**src/rtl/seg_scan_controller.sv**
```systemverilog
// seg_scan_controller
//   Time-multiplexes NUM_DIGITS hex digits onto one shared segment bus.
//   A prescaler divides each digit slot into DIV_COUNT+1 clocks. The first
//   BLANK_CYCLES clocks of a slot keep every anode dark to stop ghosting.
//   Inputs are sampled into shadow registers once per frame, and at
//   start-up, so that a frame never mixes old and new data.
//
// Ports
//   clock_in     system clock
//   reset        asynchronous, active-high
//   enable       scan enable; low puts the display dark and idles the FSM
//   digit_data   4*NUM_DIGITS hex nibbles, digit 0 in [3:0]
//   dp_in        decimal point per digit
//   digit_en     per-digit anode enable mask
//   lz_suppress  blank leading zeros (digit 0 is never blanked)
//   anode_out    one-hot digit drive in the active polarity
//   seg_out      segments a..g on bits 0..6
//   dp_out       decimal point
//   digit_sel    index of the current slot
//   scan_tick    one-cycle pulse after each frame wrap
//
// Every output is registered. Each output is computed from next-state
// values, so it lines up with the state register on the same edge.
module seg_scan_controller #(
   parameter int NUM_DIGITS   = 4,
   parameter int DIV_COUNT    = 499,
   parameter int BLANK_CYCLES = 16,
   parameter bit ACTIVE_LOW   = 1'b1,
   localparam int SEL_W       = (NUM_DIGITS > 1) ? $clog2(NUM_DIGITS) : 1
) (
   input  logic                    clock_in,
   input  logic                    reset,
   input  logic                    enable,
   input  logic [4*NUM_DIGITS-1:0] digit_data,
   input  logic [NUM_DIGITS-1:0]   dp_in,
   input  logic [NUM_DIGITS-1:0]   digit_en,
   input  logic                    lz_suppress,
   output logic [NUM_DIGITS-1:0]   anode_out,
   output logic [6:0]              seg_out,
   output logic                    dp_out,
   output logic [SEL_W-1:0]        digit_sel,
   output logic                    scan_tick
);

   localparam int P_W = (DIV_COUNT > 0) ? $clog2(DIV_COUNT + 1) : 1;
   localparam logic [P_W-1:0]   DIV_LAST   = P_W'(DIV_COUNT);
   localparam logic [P_W-1:0]   BLANK_LAST = P_W'((BLANK_CYCLES > 0) ? BLANK_CYCLES - 1 : 0);
   localparam logic [SEL_W-1:0] SEL_LAST   = SEL_W'(NUM_DIGITS - 1);

   typedef enum logic [1:0] {IDLE, BLANK, DRIVE} state_t;

   state_t                  state, state_nx;
   logic [P_W-1:0]          p, p_nx;
   logic [SEL_W-1:0]        sel_nx;
   logic [4*NUM_DIGITS-1:0] sh_data, sh_data_nx;
   logic [NUM_DIGITS-1:0]   sh_dp, sh_dp_nx;
   logic [NUM_DIGITS-1:0]   sh_en, sh_en_nx;
   logic                    sh_lz, sh_lz_nx;
   logic                    load, wrap;
   logic [NUM_DIGITS-1:0]   lz_zero;
   logic                    run;
   logic [NUM_DIGITS-1:0]   anode_hi;
   logic [6:0]              seg_hi;
   logic                    dp_hi;
   logic [3:0]              nib;

   // Active-high hex to seven-segment, bit0 = a.
   function automatic logic [6:0] hex7(input logic [3:0] h);
      case (h)
         4'h0: hex7 = 7'h3F;  4'h1: hex7 = 7'h06;
         4'h2: hex7 = 7'h5B;  4'h3: hex7 = 7'h4F;
         4'h4: hex7 = 7'h66;  4'h5: hex7 = 7'h6D;
         4'h6: hex7 = 7'h7D;  4'h7: hex7 = 7'h07;
         4'h8: hex7 = 7'h7F;  4'h9: hex7 = 7'h6F;
         4'hA: hex7 = 7'h77;  4'hB: hex7 = 7'h7C;
         4'hC: hex7 = 7'h39;  4'hD: hex7 = 7'h5E;
         4'hE: hex7 = 7'h79;  default: hex7 = 7'h71;
      endcase
   endfunction

   // The FSM state and the prescaler.
   always_ff @(posedge clock_in or posedge reset) begin
      if (reset) begin
         state <= IDLE;
         p     <= '0;
      end else begin
         state <= state_nx;
         p     <= p_nx;
      end
   end

   // Next-state logic. Dropping enable always wins and sends the FSM to IDLE.
   // With BLANK_CYCLES=0 every slot goes straight to DRIVE.
   always_comb begin
      state_nx = state;
      p_nx     = p;
      sel_nx   = digit_sel;
      load     = 1'b0;
      wrap     = 1'b0;
      if (!enable) begin
         state_nx = IDLE;
         p_nx     = '0;
      end else begin
         case (state)
            IDLE: begin
               // Resume at the held digit. This is a restart, not a frame wrap.
               state_nx = (BLANK_CYCLES == 0) ? DRIVE : BLANK;
               p_nx     = '0;
               load     = 1'b1;
            end
            BLANK: begin
               p_nx = p + 1'b1;
               if (p == BLANK_LAST) state_nx = DRIVE;
            end
            DRIVE: begin
               if (p == DIV_LAST) begin
                  p_nx     = '0;
                  state_nx = (BLANK_CYCLES == 0) ? DRIVE : BLANK;
                  if (digit_sel == SEL_LAST) begin
                     sel_nx = '0;
                     wrap   = 1'b1;
                     load   = 1'b1;
                  end else begin
                     sel_nx = digit_sel + 1'b1;
                  end
               end else begin
                  p_nx = p + 1'b1;
               end
            end
            default: begin
               state_nx = IDLE;
               p_nx     = '0;
            end
         endcase
      end
   end

   assign sh_data_nx = load ? digit_data  : sh_data;
   assign sh_dp_nx   = load ? dp_in       : sh_dp;
   assign sh_en_nx   = load ? digit_en    : sh_en;
   assign sh_lz_nx   = load ? lz_suppress : sh_lz;

   // lz_zero[i] is set when digit i and every higher digit are zero.
   // Digit 0 is excluded so that an all-zero value still shows a single "0".
   always_comb begin
      run     = 1'b1;
      lz_zero = '0;
      for (int i = NUM_DIGITS - 1; i >= 0; i--) begin
         run        = run && (sh_data_nx[4*i +: 4] == 4'h0);
         lz_zero[i] = run && (i != 0);
      end
   end

   // Output values in active-high form. The polarity is applied at the register.
   always_comb begin
      nib      = sh_data_nx[{sel_nx, 2'b00} +: 4];
      anode_hi = '0;
      seg_hi   = '0;
      dp_hi    = 1'b0;
      if (state_nx == DRIVE) begin
         if (sh_en_nx[sel_nx]) anode_hi = NUM_DIGITS'(1) << sel_nx;
         if (!(sh_lz_nx && lz_zero[sel_nx])) seg_hi = hex7(nib);
         dp_hi = sh_dp_nx[sel_nx];
      end
   end

   always_ff @(posedge clock_in or posedge reset) begin
      if (reset) begin
         sh_data   <= '0;
         sh_dp     <= '0;
         sh_en     <= '0;
         sh_lz     <= 1'b0;
         digit_sel <= '0;
         scan_tick <= 1'b0;
         anode_out <= {NUM_DIGITS{ACTIVE_LOW}};
         seg_out   <= {7{ACTIVE_LOW}};
         dp_out    <= ACTIVE_LOW;
      end else begin
         sh_data   <= sh_data_nx;
         sh_dp     <= sh_dp_nx;
         sh_en     <= sh_en_nx;
         sh_lz     <= sh_lz_nx;
         digit_sel <= sel_nx;
         scan_tick <= wrap;
         anode_out <= ACTIVE_LOW ? ~anode_hi : anode_hi;
         seg_out   <= ACTIVE_LOW ? ~seg_hi   : seg_hi;
         dp_out    <= ACTIVE_LOW ? ~dp_hi    : dp_hi;
      end
   end

endmodule
```
**config.mk**
```make
export PLATFORM = asap7
export DESIGN_NAME = seg_scan_controller
export DESIGN_NICKNAME = d
export VERILOG_FILES = /design/src/rtl/seg_scan_controller.sv
export SDC_FILE = /design/constraint.sdc
export NUM_CORES = 1
export LEC_CHECK = 0
export BUFFER_PORTS_ARGS = -buffer_cell BUFx2_ASAP7_75t_R
export CAP_MARGIN = 40
export CORE_ASPECT_RATIO = 1.2
export CORE_MARGIN = 1
export CORE_UTILIZATION = 55
export CORNER = BC
export CTS_BUF_LIST = BUFx8_ASAP7_75t_R BUFx16f_ASAP7_75t_R
export DETAILED_ROUTE_END_ITERATION = 10
export PLACE_DENSITY = 0.78
export SYNTH_ARGS = -nofsm -noshare
export SYNTH_HDL_FRONTEND = slang
export SYNTH_SLANG_ARGS = --single-unit
```
**constraint.sdc**
```tcl
# times in ps, capacitances in fF
create_clock -name clock_in -period 580 [get_ports clock_in]
set_input_delay 87 -clock clock_in [delete_from_list [all_inputs] [get_ports clock_in]]
set_output_delay 87 -clock clock_in [all_outputs]
set_load 2 [all_outputs]
```
# Word level (Yosys, flattened, before mapping)
# Memory sizes are Yosys's and may differ from the RTL's.
# Cells that the tools add are included.
# classes
add_sub_neg	2
magnitude_cmp	1
eq_ne	6
n_shift	2
n_mux	32
bitwise	3
reduce_logical	7
# ops
cell	n
9-bit two-way mux	2
9-bit case mux with 2 select lines	1
16-bit two-way mux	1
4-bit two-way mux	4
16-bit by 5-bit variable part select with 4-bit output	1
2-bit two-way mux	7
7-bit two-way mux	2
4-bit logical NOT	3
1-bit two-way mux	10
9-bit by 1-bit adder with 9-bit output (second input constant)	1
9-bit by 4-bit == test with 1-bit output (second input constant)	1
9-bit == test (second input constant)	1
7-bit NOT	1
1-bit binary-select mux with 2-bit select	3
2-bit == test (second input constant)	3
2-bit case mux with 3 select lines	1
4-bit NOT	1
1-bit by 2-bit left shift with 4-bit output (first input constant)	1
1-bit logical AND	3
2-bit by 3-bit less-than comparator with 1-bit output (second input constant)	1
2-bit by 1-bit adder with 2-bit output (second input constant)	1
2-bit by 1-bit == test with 1-bit output (second input constant)	1
2-bit logical NOT	1
1-bit case mux with 2 select lines	1
1-bit NOT	1
# word_totals
ff_bits	51
mem_bits_ro	112
wordCells	65
memories	1
# memory_table
name	words	width	read_ports	rd_ports_with_merged_regs	wr	line_no	source
(name not given)	16	7	1	0	0	69	case (h)

# Logic depth before layout (Yosys ltp)
# Gate-level depths: netlist of run 1.
# depth
word_depth	15
mapped_depth	12
mapped_depth_nobuf	9

# Least setup slack after synthesis of run 1
# Ideal clock, no wire load.
# synth_path
kind	input to register
start	in enable
end	reg seg_out[5]
setup_time_ps	14.9
t_arrival_ps	320.6
t_required_ps	565.1
path_slack_ps	244.5
stages	11
path_cell_list	BUFx2 INVx1 OR4x1 BUFx3 BUFx6f OA21x2 OR5x1 OA211x2 OR4x1 OAI21x1 AO221x2
# synth_between
elab_chain_cells	11
# synth_lines
item	line_no	source
start: declaration	33	input logic enable,
branches (longest 9 deep; another with memory read 16 x 7 bit)	--	
7-bit two-way mux *	160	if (state_nx == DRIVE) begin
7-bit NOT *	186	seg_out <= ACTIVE_LOW ? ~seg_hi : seg_hi;
end signal: assignment	176	seg_out <= {7{ACTIVE_LOW}};
end signal: assignment	186	
end: declaration	39	output logic [6:0] seg_out,
# Mark *: on every way between the ends. The select of a mux whose other input is x is not followed.

# Worst setup path in the final report of run 1
# layout_path
start	reg p[4]
end	reg seg_out[5]
# layout_between
elab_chain_cells	14
# layout_lines
item	line_no	source
start: declaration	53	logic [P_W-1:0] p, p_nx;
start signal: assignment	88	p <= p_nx;
9-bit == test *	116	if (p == DIV_LAST) begin
1-bit two-way mux *	116	
1-bit case mux with 2 select lines *	104	case (state)
1-bit two-way mux *	100	if (!enable) begin
16-bit two-way mux *	138	assign sh_data_nx = load ? digit_data : sh_data;
named net sh_data_nx[13]	55	logic [4*NUM_DIGITS-1:0] sh_data, sh_data_nx;
branches (longest 6 deep; another with memory read 16 x 7 bit)	--	
7-bit two-way mux *	162	if (!(sh_lz_nx && lz_zero[sel_nx])) seg_hi = hex7(nib);
7-bit two-way mux *	160	
7-bit NOT *	186	
# Mark *: on every way through the listed nets, which the timed path passes. The select of a mux whose other input is x is not followed.

==> metrics.md, run 1 <==
| Metric | Value |
|---|---|
| Inserted Clock Buffers | 5 |
| Critical Path Most Common Cell | OA22x2 |
| # DRC | 0 |
| Hold WC Path Type | reg -> reg |
| Die Ht | between 10 and 15 um |
| CP arrival | 415 ps |
| Clock sinks | 51 |
| Final period util | about two thirds |
| Setup Skew | 2.56 ps |
| Final-report setup violation count | 0 |
| Total grt overflow | 0 |
| GP Congestion | ~0.57 |
| Post-CTS setup buffers | 0 |
| Leakage | about 25 nW |
| IO buf count | 42 |
| Setup TNS Final | 0 ps |
| Fin area | a little over 50 um^2 |
| Largest net degree at the start of global routing | 52 |
| Final Hold Violating Endpoints | 0 |
| Nature of the critical path startpoint | flip-flop |
| Critical Path, Cell by Cell | OR3x1 > OR4x1 > OAI21x1 > BUFx3 > AO21x1 > OA22x2 > OA22x2 > MAJx2 > AO221x2 |
| Period minus WS final | between 300 and 400 ps |
| Mapped Area | around 44 um^2 |
| Vias in the first global route | roughly 2900 |
| PostCTS Resize Cnt | 0 |
| Final ANT Viol Nets | 0 |
| Final net count | roughly 420 |
| Core area | approximately 77 um^2 |
| Pwr Density | 5240 nW/um^2 |
| Worst path slowest cell | OAI21x1 |
| Post-synthesis sequential area ratio | 43.9% |
| Critical path class | reg -> reg |
| Starting density of the core | about 57% |
| Slew @ Worst Pin | around 140 ps |
| Hold buffer count at CTS | 0 |
| Die X | 10.2 um |
| CP max FO | 17 |
| FMAX | about 2.6 GHz |
| Final Max Tran Viols | 0 |
| Die area | 120 um^2 |
| Cells after Synth | about 300 |
| Worst stage delay on the critical path | approximately 66 ps |
| Layout area overhead | 15.7% |
| First-pass GRT wire length | approximately 1300 um |
| Vias per Instance | 6.80 |
| Std-Cell Rows | 35 |
| Final WL | between 700 and 800 um |
| Worst-path clk slew | between 15 and 20 ps |
| CTS root buf | BUFx8 |
| Placed Cells | approximately 450 |
| WHS | around 37 ps |
| Per-cell routed wire length | ~1.7 um |
| Clock Path Buffers | 2 |
| DP HPWL | 608 um |
| CTS tree | done |
| Mean Syn Cell Area | approximately 0.14 um^2 |
| Max Cap Viol | 0 |
| Yosys warning total | 1 |
| Slew margin rel. | 57.7% |
| First DRT Iteration DRCs | 140 |
| Yosys reg bits | 51 |
| Outcome | complete, no violations |
| Htree depth | 2 |
| Placement Cell Area | roughly 50 um^2 |
| Detailed-route via count | ~3100 |
| Worst-Skew Late Latency | 38 ps |
| Cell Count, Final, Fillers Out | 460 |
| Share of cells above drive strength 1 | 28.2% |
| Detailed Routing Iterations Pass 1 | 4 |
| N_diodes | 0 |
| VDD IR max | approximately 1500 uV |
| Unrepaired setup endpoints after global routing | no |
| Tot GR Track Use | 8.41% |
| IO Pins | 43 |
| Synth unique cells | 40 |
| Worst Path Required | roughly 600 ps |
| CP endpoint kind | flip-flop |
[final cells by class]
cell class | count | area (um^2)
fillers | 413 | 25.6
inverters | 36 | 1.59
clock inverters | 3 | 0.233
tie cells | 51 | 2.23
well taps | 70 | 2.04
repair buffers | 45 | 3.32
clock buffers | 5 | 0.875
flip-flops and latches | 51 | 19.3
multi-input cells | 199 | 21.3
[routing by layer]
layer / GRT usage (%) / vias to the layer above / wire (um)
M3: 17.7 / 185 / 413
M6: 0 / 0 / 0
M4: 2.63 / 29 / 83
M2: 18.3 / 1733 / 268
M5: 2.54 / 0 / 29
M1: - / 1181 / -
M7: 0 / - / 0
[state kept, by name, indices dropped and copies added (netlist names), 2 cells and up]
name / flops
anode_out: 4
sh_dp: 4
state: 2
seg_out: 7
p: 9
sh_en: 4
digit_sel: 2
sh_data: 16
[cell usage after synthesis (all sizes together)]
| library cell | n | share of area (%) |
|---|---|---|
| OA31 | 1 | 0.50 |
| NAND3 | 3 | 1.1 |
| MAJ | 1 | 0.30 |
| INV | 36 | 3.6 |
| AO22 | 3 | 0.93 |
| AND4 | 6 | 1.4 |
| XNOR2 | 1 | 0.36 |
| NAND2 | 28 | 5.7 |
| OAI22 | 4 | 1.3 |
| OA211 | 16 | 4.2 |
| OA22 | 4 | 1.3 |
| OA21 | 2 | 0.46 |
| AO221 | 10 | 3.4 |
| AND5 | 1 | 0.27 |
| OR5 | 1 | 0.27 |
| AOI21 | 1 | 0.27 |
| AOI22 | 4 | 1.3 |
| XOR2 | 2 | 0.73 |
| OR4 | 6 | 1.4 |
| NOR3 | 2 | 0.73 |
| BUF | 17 | 4.0 |
| NOR2 | 15 | 3.0 |
| OR3 | 14 | 3.0 |
| AO21 | 24 | 4.8 |
| AND2 | 13 | 2.6 |
| OAI21 | 18 | 4.8 |
| AND3 | 11 | 2.2 |
| AO31 | 1 | 0.53 |
| AO32 | 1 | 0.30 |
| TIEHI | 1 | 0.099 |
| DFFASRHQN | 51 | 44 |
| OR2 | 6 | 1.2 |
[power breakdown]
group	total [W]	switching, W	internal [W]
clock network	0.0000877	0.0000456	0.0000421
logic	0.0000645	0.0000349	0.0000296
registers	0.000115	0.00000516	0.000110
[metrics by stage]
stage	worst slack [ps]	total power (W)	utilization, %
global route	174	0.000275	66.5
global placement	164	0.000181	65.0
finish	189	0.000267	66.5
detailed placement	159	0.000181	65.0
floorplan	245	0.000173	-
CTS	190	0.000268	66.5
[cell families after synthesis]
| logic type | count (synthesis) | synth area share (%) |
|---|---|---|
| xor gates and xnor gates | 3 | 1.09 |
| AOI/OAI and AO/OA | 89 | 24.2 |
| other | 1 | 0.0994 |
| DFF | 51 | 43.9 |
| buffers and inverters | 53 | 7.62 |
| adders and majority gates | 1 | 0.298 |
| and+or+nand+nor | 106 | 22.8 |
[worst max-delay path: cells and delay by family (launching register included)]
kind                       cells  cell delay (ps)
AOI/OAI and AO/OA              5              158
and+or+nand+nor                2               96
DFF                            1               58
buffers and inverters          1               37
adders and majority gates      1               19
[cell usage in the layout (no fill, tap or decap), types with 2 or more instances in the layout]
| cell type | instances |
|---|---|
| OR2x2 | 6 |
| OR4x1 | 6 |
| AO221x1 | 7 |
| XOR2x2 | 2 |
| OR3x1 | 12 |
| INVx2 | 2 |
| OAI22x1 | 4 |
| OAI21x1 | 18 |
| BUFx8 | 5 |
| AND2x2 | 13 |
| OR3x4 | 2 |
| OA211x2 | 16 |
| AO21x1 | 23 |
| INVx1 | 35 |
| BUFx3 | 3 |
| BUFx2 | 42 |
| TIEHIx1 | 51 |
| NOR2x1 | 15 |
| NOR3x1 | 2 |
| NAND3x1 | 3 |
| OA22x2 | 4 |
| NAND2x1 | 27 |
| AO221x2 | 3 |
| OA21x2 | 2 |
| AND3x1 | 11 |
| AND4x1 | 6 |
| AOI22x1 | 4 |
| DFFASRHQNx1 | 51 |
| AO22x1 | 2 |
[worst paths after layout]
check / depth (start not counted) / slack (ps) / start / endpoint
setup / recovery: 9 / 189 / p[4] / seg_out[5]
hold / removal: 1 / 37 / sh_dp[0] / sh_dp[0]
setup reg to reg: 9 / 189 / p[4] / seg_out[5]
hold reg to reg: 1 / 37 / sh_dp[0] / sh_dp[0]
max in group asynchronous: 3 / 432 / reset / anode_out[2]
min in group asynchronous: 3 / 80 / reset / sh_dp[2]
(Power assumes the default switching activity.)
==> run 2: changes to the inputs <==
==> constraint.sdc (replaced) <==
# times in ps, capacitances in fF
create_clock -name clock_in -period 380 [get_ports clock_in]
set_input_delay 57 -clock clock_in [delete_from_list [all_inputs] [get_ports clock_in]]
set_output_delay 57 -clock clock_in [all_outputs]
set_load 2 [all_outputs]
==> metrics.md, run 2 (same netlist as run 1, synthesis figures left out) <==
| Metric | Value |
|---|---|
| Outcome | complete, no violations |
| CP max FO | 14 (-3) |
| IO Pins | 43 (unchanged) |
| Post-CTS setup buffers | 0 (unchanged) |
| Hold buffer count at CTS | 0 (unchanged) |
| Vias per Instance | 6.70 (-1.5%) |
| Min-delay src | dp_in[2] |
| Pwr Density | 7860 nW/um^2 (+50%) |
| Clock sinks | 51 (unchanged) |
| Hold WC Path Type | in -> reg |
| Buf+Inv Stages, Crit Path | 1 (unchanged) |
| M3 wire len | 394 um (-4.6%) |
| Detailed Routing Iterations Pass 1 | 4 (unchanged) |
| M4 wire length | 85 um (+2.4%) |
| Commonest non-fill, non-tap cells in the layout | DFFASRHQNx1, TIEHIx1, BUFx2 |
| CP endpoint kind | flip-flop |
| First-pass GRT wire length | 1320 um (+0.92%) |
| Final Max Tran Viols | 0 (unchanged) |
| Fill count | 438 (+6.1%) |
| Layout area overhead | 17.0% |
| Slew margin rel. | 72.5% (+15 points) |
| CP arrival | 369 ps (-47 ps) |
| Die area | 120 um^2 (unchanged) |
| Cell Count, Final, Fillers Out | 464 (+0.87%) |
| Worst-Skew Late Latency | 39 ps (about the same) |
| Share of cells above drive strength 1 | 28.9% (+0.73 points) |
| First DRT Iteration DRCs | 110 (-21%) |
| Final-report setup violation count | 0 (unchanged) |
| Unrepaired setup endpoints after global routing | no |
| Largest net degree at the start of global routing | 31 (-40%) |
| Final Hold Violating Endpoints | 0 (unchanged) |
| Per-cell routed wire length | 1.71 um (-1.1%) |
| Leakage | 25.5 nW (+3.4%) |
| Worst-path clk slew | 16 ps (about the same) |
| CTS tree | done |
| Tot GR Track Use | 8.57% (+0.16 points) |
| Worst R2R Start | p[4] |
| Vias in the first global route | 2867 (+0.60%) |
| # DRC | 0 (unchanged) |
| Family with the most delay on the worst path | simple AND/OR/NAND/NOR gates |
| Final ANT Viol Nets | 0 (unchanged) |
| Period minus WS final | 336 ps (-55.2 ps) |
| Worst stage delay on the critical path | 58 ps (-8 ps) |
| Critical path class | reg -> reg |
| Post-route total power | 0.000405 W (+52%) |
| Max Cap Viol | 0 (unchanged) |
| CTS root buf | BUFx8 |
| Final WL | 792 um (-0.25%) |
| Clock Path Buffers | 2 (unchanged) |
| DP HPWL | 635 um (+4.3%) |
| Max reg flops | 16 (unchanged) |
| IO buf count | 42 (unchanged) |
| Nature of the critical path startpoint | flip-flop |
| Placed Cells | 457 (+1.1%) |
| VDD IR max | 2350 uV (+54%) |
| Inserted Clock Buffers | 5 (unchanged) |
| Final period util | 88.5% (+21 points) |
| GP Congestion | 0.583 (+2.4%) |
| Final net count | 422 (+1.2%) |
| Setup Skew | 3.47 ps (+0.910 ps) |
| PostCTS Resize Cnt | 0 (unchanged) |
| N_diodes | 0 (unchanged) |
| Setup TNS Final | 0 ps (unchanged) |
| Setup ws final | 43.8 ps (-145 ps) |
| Core area | 76.5 um^2 (unchanged) |
| Detailed-route via count | 3107 (-0.67%) |
| Top flop regs | sh_data (16), p (9), seg_out (7) |
| Worst slack, placed | 49.9 ps (-110 ps) |
| Die Ht | 11.8 um (unchanged) |
| Crit path from | p[4] |
| Total grt overflow | 0 (unchanged) |
| Starting density of the core | 57.5% (unchanged) |
| Critical Path, Cell by Cell | OR3x1 > OR4x1 > BUFx3 > OR2x2 > AO221x1 > AO32x2 > OR2x2 > AND4x1 > OR4x1 |
| Die X | 10.2 um (unchanged) |
| Slew @ Worst Pin | 87.9 ps (-47.5 ps) |
| Std-Cell Rows | 35 (unchanged) |
| Htree depth | 2 (unchanged) |
| Most flop-heavy register | sh_data |
| M2 WL | 278 um (+3.7%) |
| FMAX | 2.97 GHz (+16%) |
| Worst path slowest cell | DFFASRHQNx1 |
| Worst Path Required | 412 ps (-191 ps) |
run 2: cell count changes in the layout (fill, tap and decap cells not counted), sizes merged:
cell,previous run,this run
INV,39,38
BUF,50,55
run 2: final cells by class:
type / count / area (um^2) / area share (%)
tie: 51 / 2.23 / 4.33
inverter: 36 / 1.59 / 3.09
sequential: 51 / 19.3 / 37.5
clock inverter: 2 / 0.160 / 0.311
clock buffer: 5 / 0.875 / 1.70
tap: 70 / 2.04 / 3.96
multi-input combinational: 199 / 21.3 / 41.3
timing repair buffer: 50 / 3.99 / 7.76
run 2: worst reg2reg max path: cells and delay by family, from the launching register on:
kind                   cells  stage delay (ps)
and+or+nand+nor            6              176
AOI/OAI and AO/OA          2               68
DFF                        1               58
buffers and inverters      1               29
run 2: worst paths after layout:
path,to,slack [ps],cells after the start
min in group asynchronous,sh_en[0],34,2
max in group asynchronous,seg_out[2],290,3
setup / recovery,seg_out[0],44,9
setup reg to reg,seg_out[0],44,9
hold / removal,sh_dp[2],32,3
hold reg to reg,sh_dp[0],37,1
run 2: per-stage QoR:
step | area, um^2 | util [%] | hold slack (ps)
2_1_floorplan | 46.2 | - | 35.0
3_3_place_gp | 50.2 | 65.6 | 36.6
5_1_grt | 51.5 | 67.3 | 32.8
3_5_place_dp | 50.5 | 65.9 | 37.1
4_1_cts | 51.5 | 67.3 | 33.1
6_report | 51.5 | 67.3 | 32.3
run 2: routing by layer:
layer | GRT usage [%] | part of all wire, %
M4 | 2.67 | 11
M6 | 0 | 0
M3 | 17.2 | 50
M5 | 2.83 | 4.2
M7 | 0 | 0
M2 | 19.5 | 35
run 2: power by group:
part,leakage (nW),internal (W),switching (W)
clock,0.875,0.0000629,0.0000671
sequential,5.85,0.000167,0.00000784
combinational,18.8,0.0000464,0.0000538
==> run 3: changes to the inputs <==
--- a/config.mk
+++ b/config.mk
@@ -14,6 +14,7 @@
 export CTS_BUF_LIST = BUFx8_ASAP7_75t_R BUFx16f_ASAP7_75t_R
 export DETAILED_ROUTE_END_ITERATION = 10
 export PLACE_DENSITY = 0.78
+export RECOVER_POWER = 50
 export SYNTH_ARGS = -nofsm -noshare
 export SYNTH_HDL_FRONTEND = slang
 export SYNTH_SLANG_ARGS = --single-unit
==> metrics.md, run 3 (same netlist as run 1, synthesis figures left out) <==
| Metric | Value |
|---|---|
| Final-report setup violation count | 0 (unchanged) |
| R2r endpoint | seg_out[0] |
| Setup TNS Final | 0 ps (unchanged) |
| Slew @ Worst Pin | 87.6 ps (-0.315 ps) |
| Cell Count, Final, Fillers Out | 464 (unchanged) |
| Layout area overhead | 16.5% |
| Htree depth | 2 (unchanged) |
| PostCTS Resize Cnt | 0 (unchanged) |
| Pwr Density | 7870 nW/um^2 (about the same) |
| Max reg flops | 16 (unchanged) |
| Critical Path, Cell by Cell | OR3x1 > OR4x1 > BUFx3 > OR2x2 > AO221x1 > AO32x2 > OR2x2 > AND4x1 > OR4x1 |
| Critical path class | reg -> reg |
| Highest metal used | M5 |
| Share of cells above drive strength 1 | 28.9% (unchanged) |
| Most flop-heavy register | sh_data |
| First DRT Iteration DRCs | 134 (+22%) |
| Worst Path Required | 413 ps (about the same) |
| Hold buffer count at CTS | 0 (unchanged) |
| M4 wire length | 93 um (+9.4%) |
| Final Hold Violating Endpoints | 0 (unchanged) |
| Die Ht | 11.8 um (unchanged) |
| CTS tree | done |
| Largest net degree at the start of global routing | 31 (unchanged) |
| M3 wire len | 390 um (-1.0%) |
| Final Max Tran Viols | 0 (unchanged) |
| Post-CTS setup buffers | 0 (unchanged) |
| CP endpoint kind | flip-flop |
| Final ANT Viol Nets | 0 (unchanged) |
| Final period util | 88.4% (about the same) |
| Worst-path clk slew | 16 ps (about the same) |
| Starting density of the core | 57.5% (unchanged) |
| CP arrival | 369 ps (about the same) |
| Worst path slowest cell | DFFASRHQNx1 |
| Vias per Instance | 6.71 (+0.19%) |
| Vias in the first global route | 2867 (unchanged) |
| M2 WL | 268 um (-3.6%) |
| R2R depth | 9 (unchanged) |
| CP max FO | 14 (unchanged) |
| Tot GR Track Use | 8.57% (unchanged) |
| IO buf count | 42 (unchanged) |
| Clock sinks | 51 (unchanged) |
| CTS root buf | BUFx8 |
| Std-Cell Rows | 35 (unchanged) |
| Worst R2R Start | p[4] |
| Final WL | 785 um (-0.88%) |
| Reg-to-reg slack, setup | 44 ps (about the same) |
| Max Cap Viol | 0 (unchanged) |
| Die X | 10.2 um (unchanged) |
| Worst-Skew Late Latency | 39 ps (about the same) |
| Total grt overflow | 0 (unchanged) |
| Hold WC Path Type | in -> async |
| First-pass GRT wire length | 1320 um (unchanged) |
| Worst stage delay on the critical path | 58 ps (about the same) |
| Setup Skew | 3.64 ps (+0.172 ps) |
| FMAX | 2.98 GHz (about the same) |
| GP Congestion | 0.583 (unchanged) |
| Unrepaired setup endpoints after global routing | no |
| WHS | 30.7 ps (-1.59 ps) |
| Final net count | 422 (unchanged) |
| Per-cell routed wire length | 1.69 um (-0.88%) |
| # DRC | 0 (unchanged) |
| N_diodes | 0 (unchanged) |
| Nature of the critical path startpoint | flip-flop |
| Die area | 120 um^2 (unchanged) |
| Detailed Routing Iterations Pass 1 | 4 (unchanged) |
| Commonest non-fill, non-tap cells in the layout | DFFASRHQNx1, TIEHIx1, BUFx2 |
| DP HPWL | 635 um (unchanged) |
| VDD IR max | 2350 uV (about the same) |
| Slew margin rel. | 72.6% (+0.099 points) |
| Placed Cells | 457 (unchanged) |
| Core area | 76.5 um^2 (unchanged) |
| Detailed-route via count | 3113 (+0.19%) |
| Period minus WS final | 336 ps (-0.185 ps) |
| Outcome | complete, no violations |
| Clock Path Buffers | 2 (unchanged) |
| Leakage | 25.2 nW (-1.0%) |
| Top flop regs | sh_data (16), p (9), seg_out (7) |
| Inserted Clock Buffers | 5 (unchanged) |
| IO Pins | 43 (unchanged) |
run 3: stage by stage:
step	util (%)	power, W	cell area [um^2]	worst slack (ps)
2_1_floorplan	-	0.000264	46.2	74.5
3_3_place_gp	65.6	0.000277	50.2	51.9
3_5_place_dp	65.9	0.000278	50.5	49.9
4_1_cts	67.3	0.000407	51.5	46.4
5_1_grt	67.0	0.000416	51.3	36.1
6_report	67.0	0.000403	51.3	44.0
run 3: power breakdown:
part	internal, W	switching, W	total, W
clock network	0.0000629	0.0000667	0.000130
logic	0.0000454	0.0000534	0.0000989
registers	0.000167	0.00000783	0.000175
total	0.000275	0.000128	0.000403
run 3: per-layer routing:
metal	vias to the layer above	track usage [%]
M1	1190	-
M2	1678	19.5
M3	215	17.2
M4	30	2.67
M5	0	2.83
M6	0	0
M7	-	0
run 3: worst max path at each step:
| stage | end | cells past startpoint | slack, ps | startpoint |
|---|---|---|---|---|
| after floorplan | seg_out[5] | 11 | 75 | enable |
| after global placement | seg_out[0] | 10 | 52 | enable |
| after detailed placement | seg_out[0] | 9 | 50 | p[4] |
| after CTS | seg_out[0] | 9 | 46 | p[4] |
| after global routing | seg_out[0] | 9 | 36 | p[4] |
| final | seg_out[0] | 9 | 44 | p[4] |
run 3: cell type report:
| cell class | instances | area (um^2) |
|---|---|---|
| Sequential cell | 51 | 19.3 |
| Clock inverter | 2 | 0.160 |
| Tap cell | 70 | 2.04 |
| Fill cell | 441 | 25.3 |
| Clock buffer | 5 | 0.875 |
| Multi-Input combinational cell | 199 | 21.3 |
| Inverter | 36 | 1.59 |
| Timing Repair Buffer | 50 | 3.78 |
| Tie cell | 51 | 2.23 |
run 3: worst max-delay path, delay by kind of cell, from the launching register on:
| kind | cells | cell delay (ps) |
|---|---|---|
| buf+inv | 1 | 28 |
| flops | 1 | 58 |
| compound gates | 2 | 67 |
| simple gates | 6 | 173 |
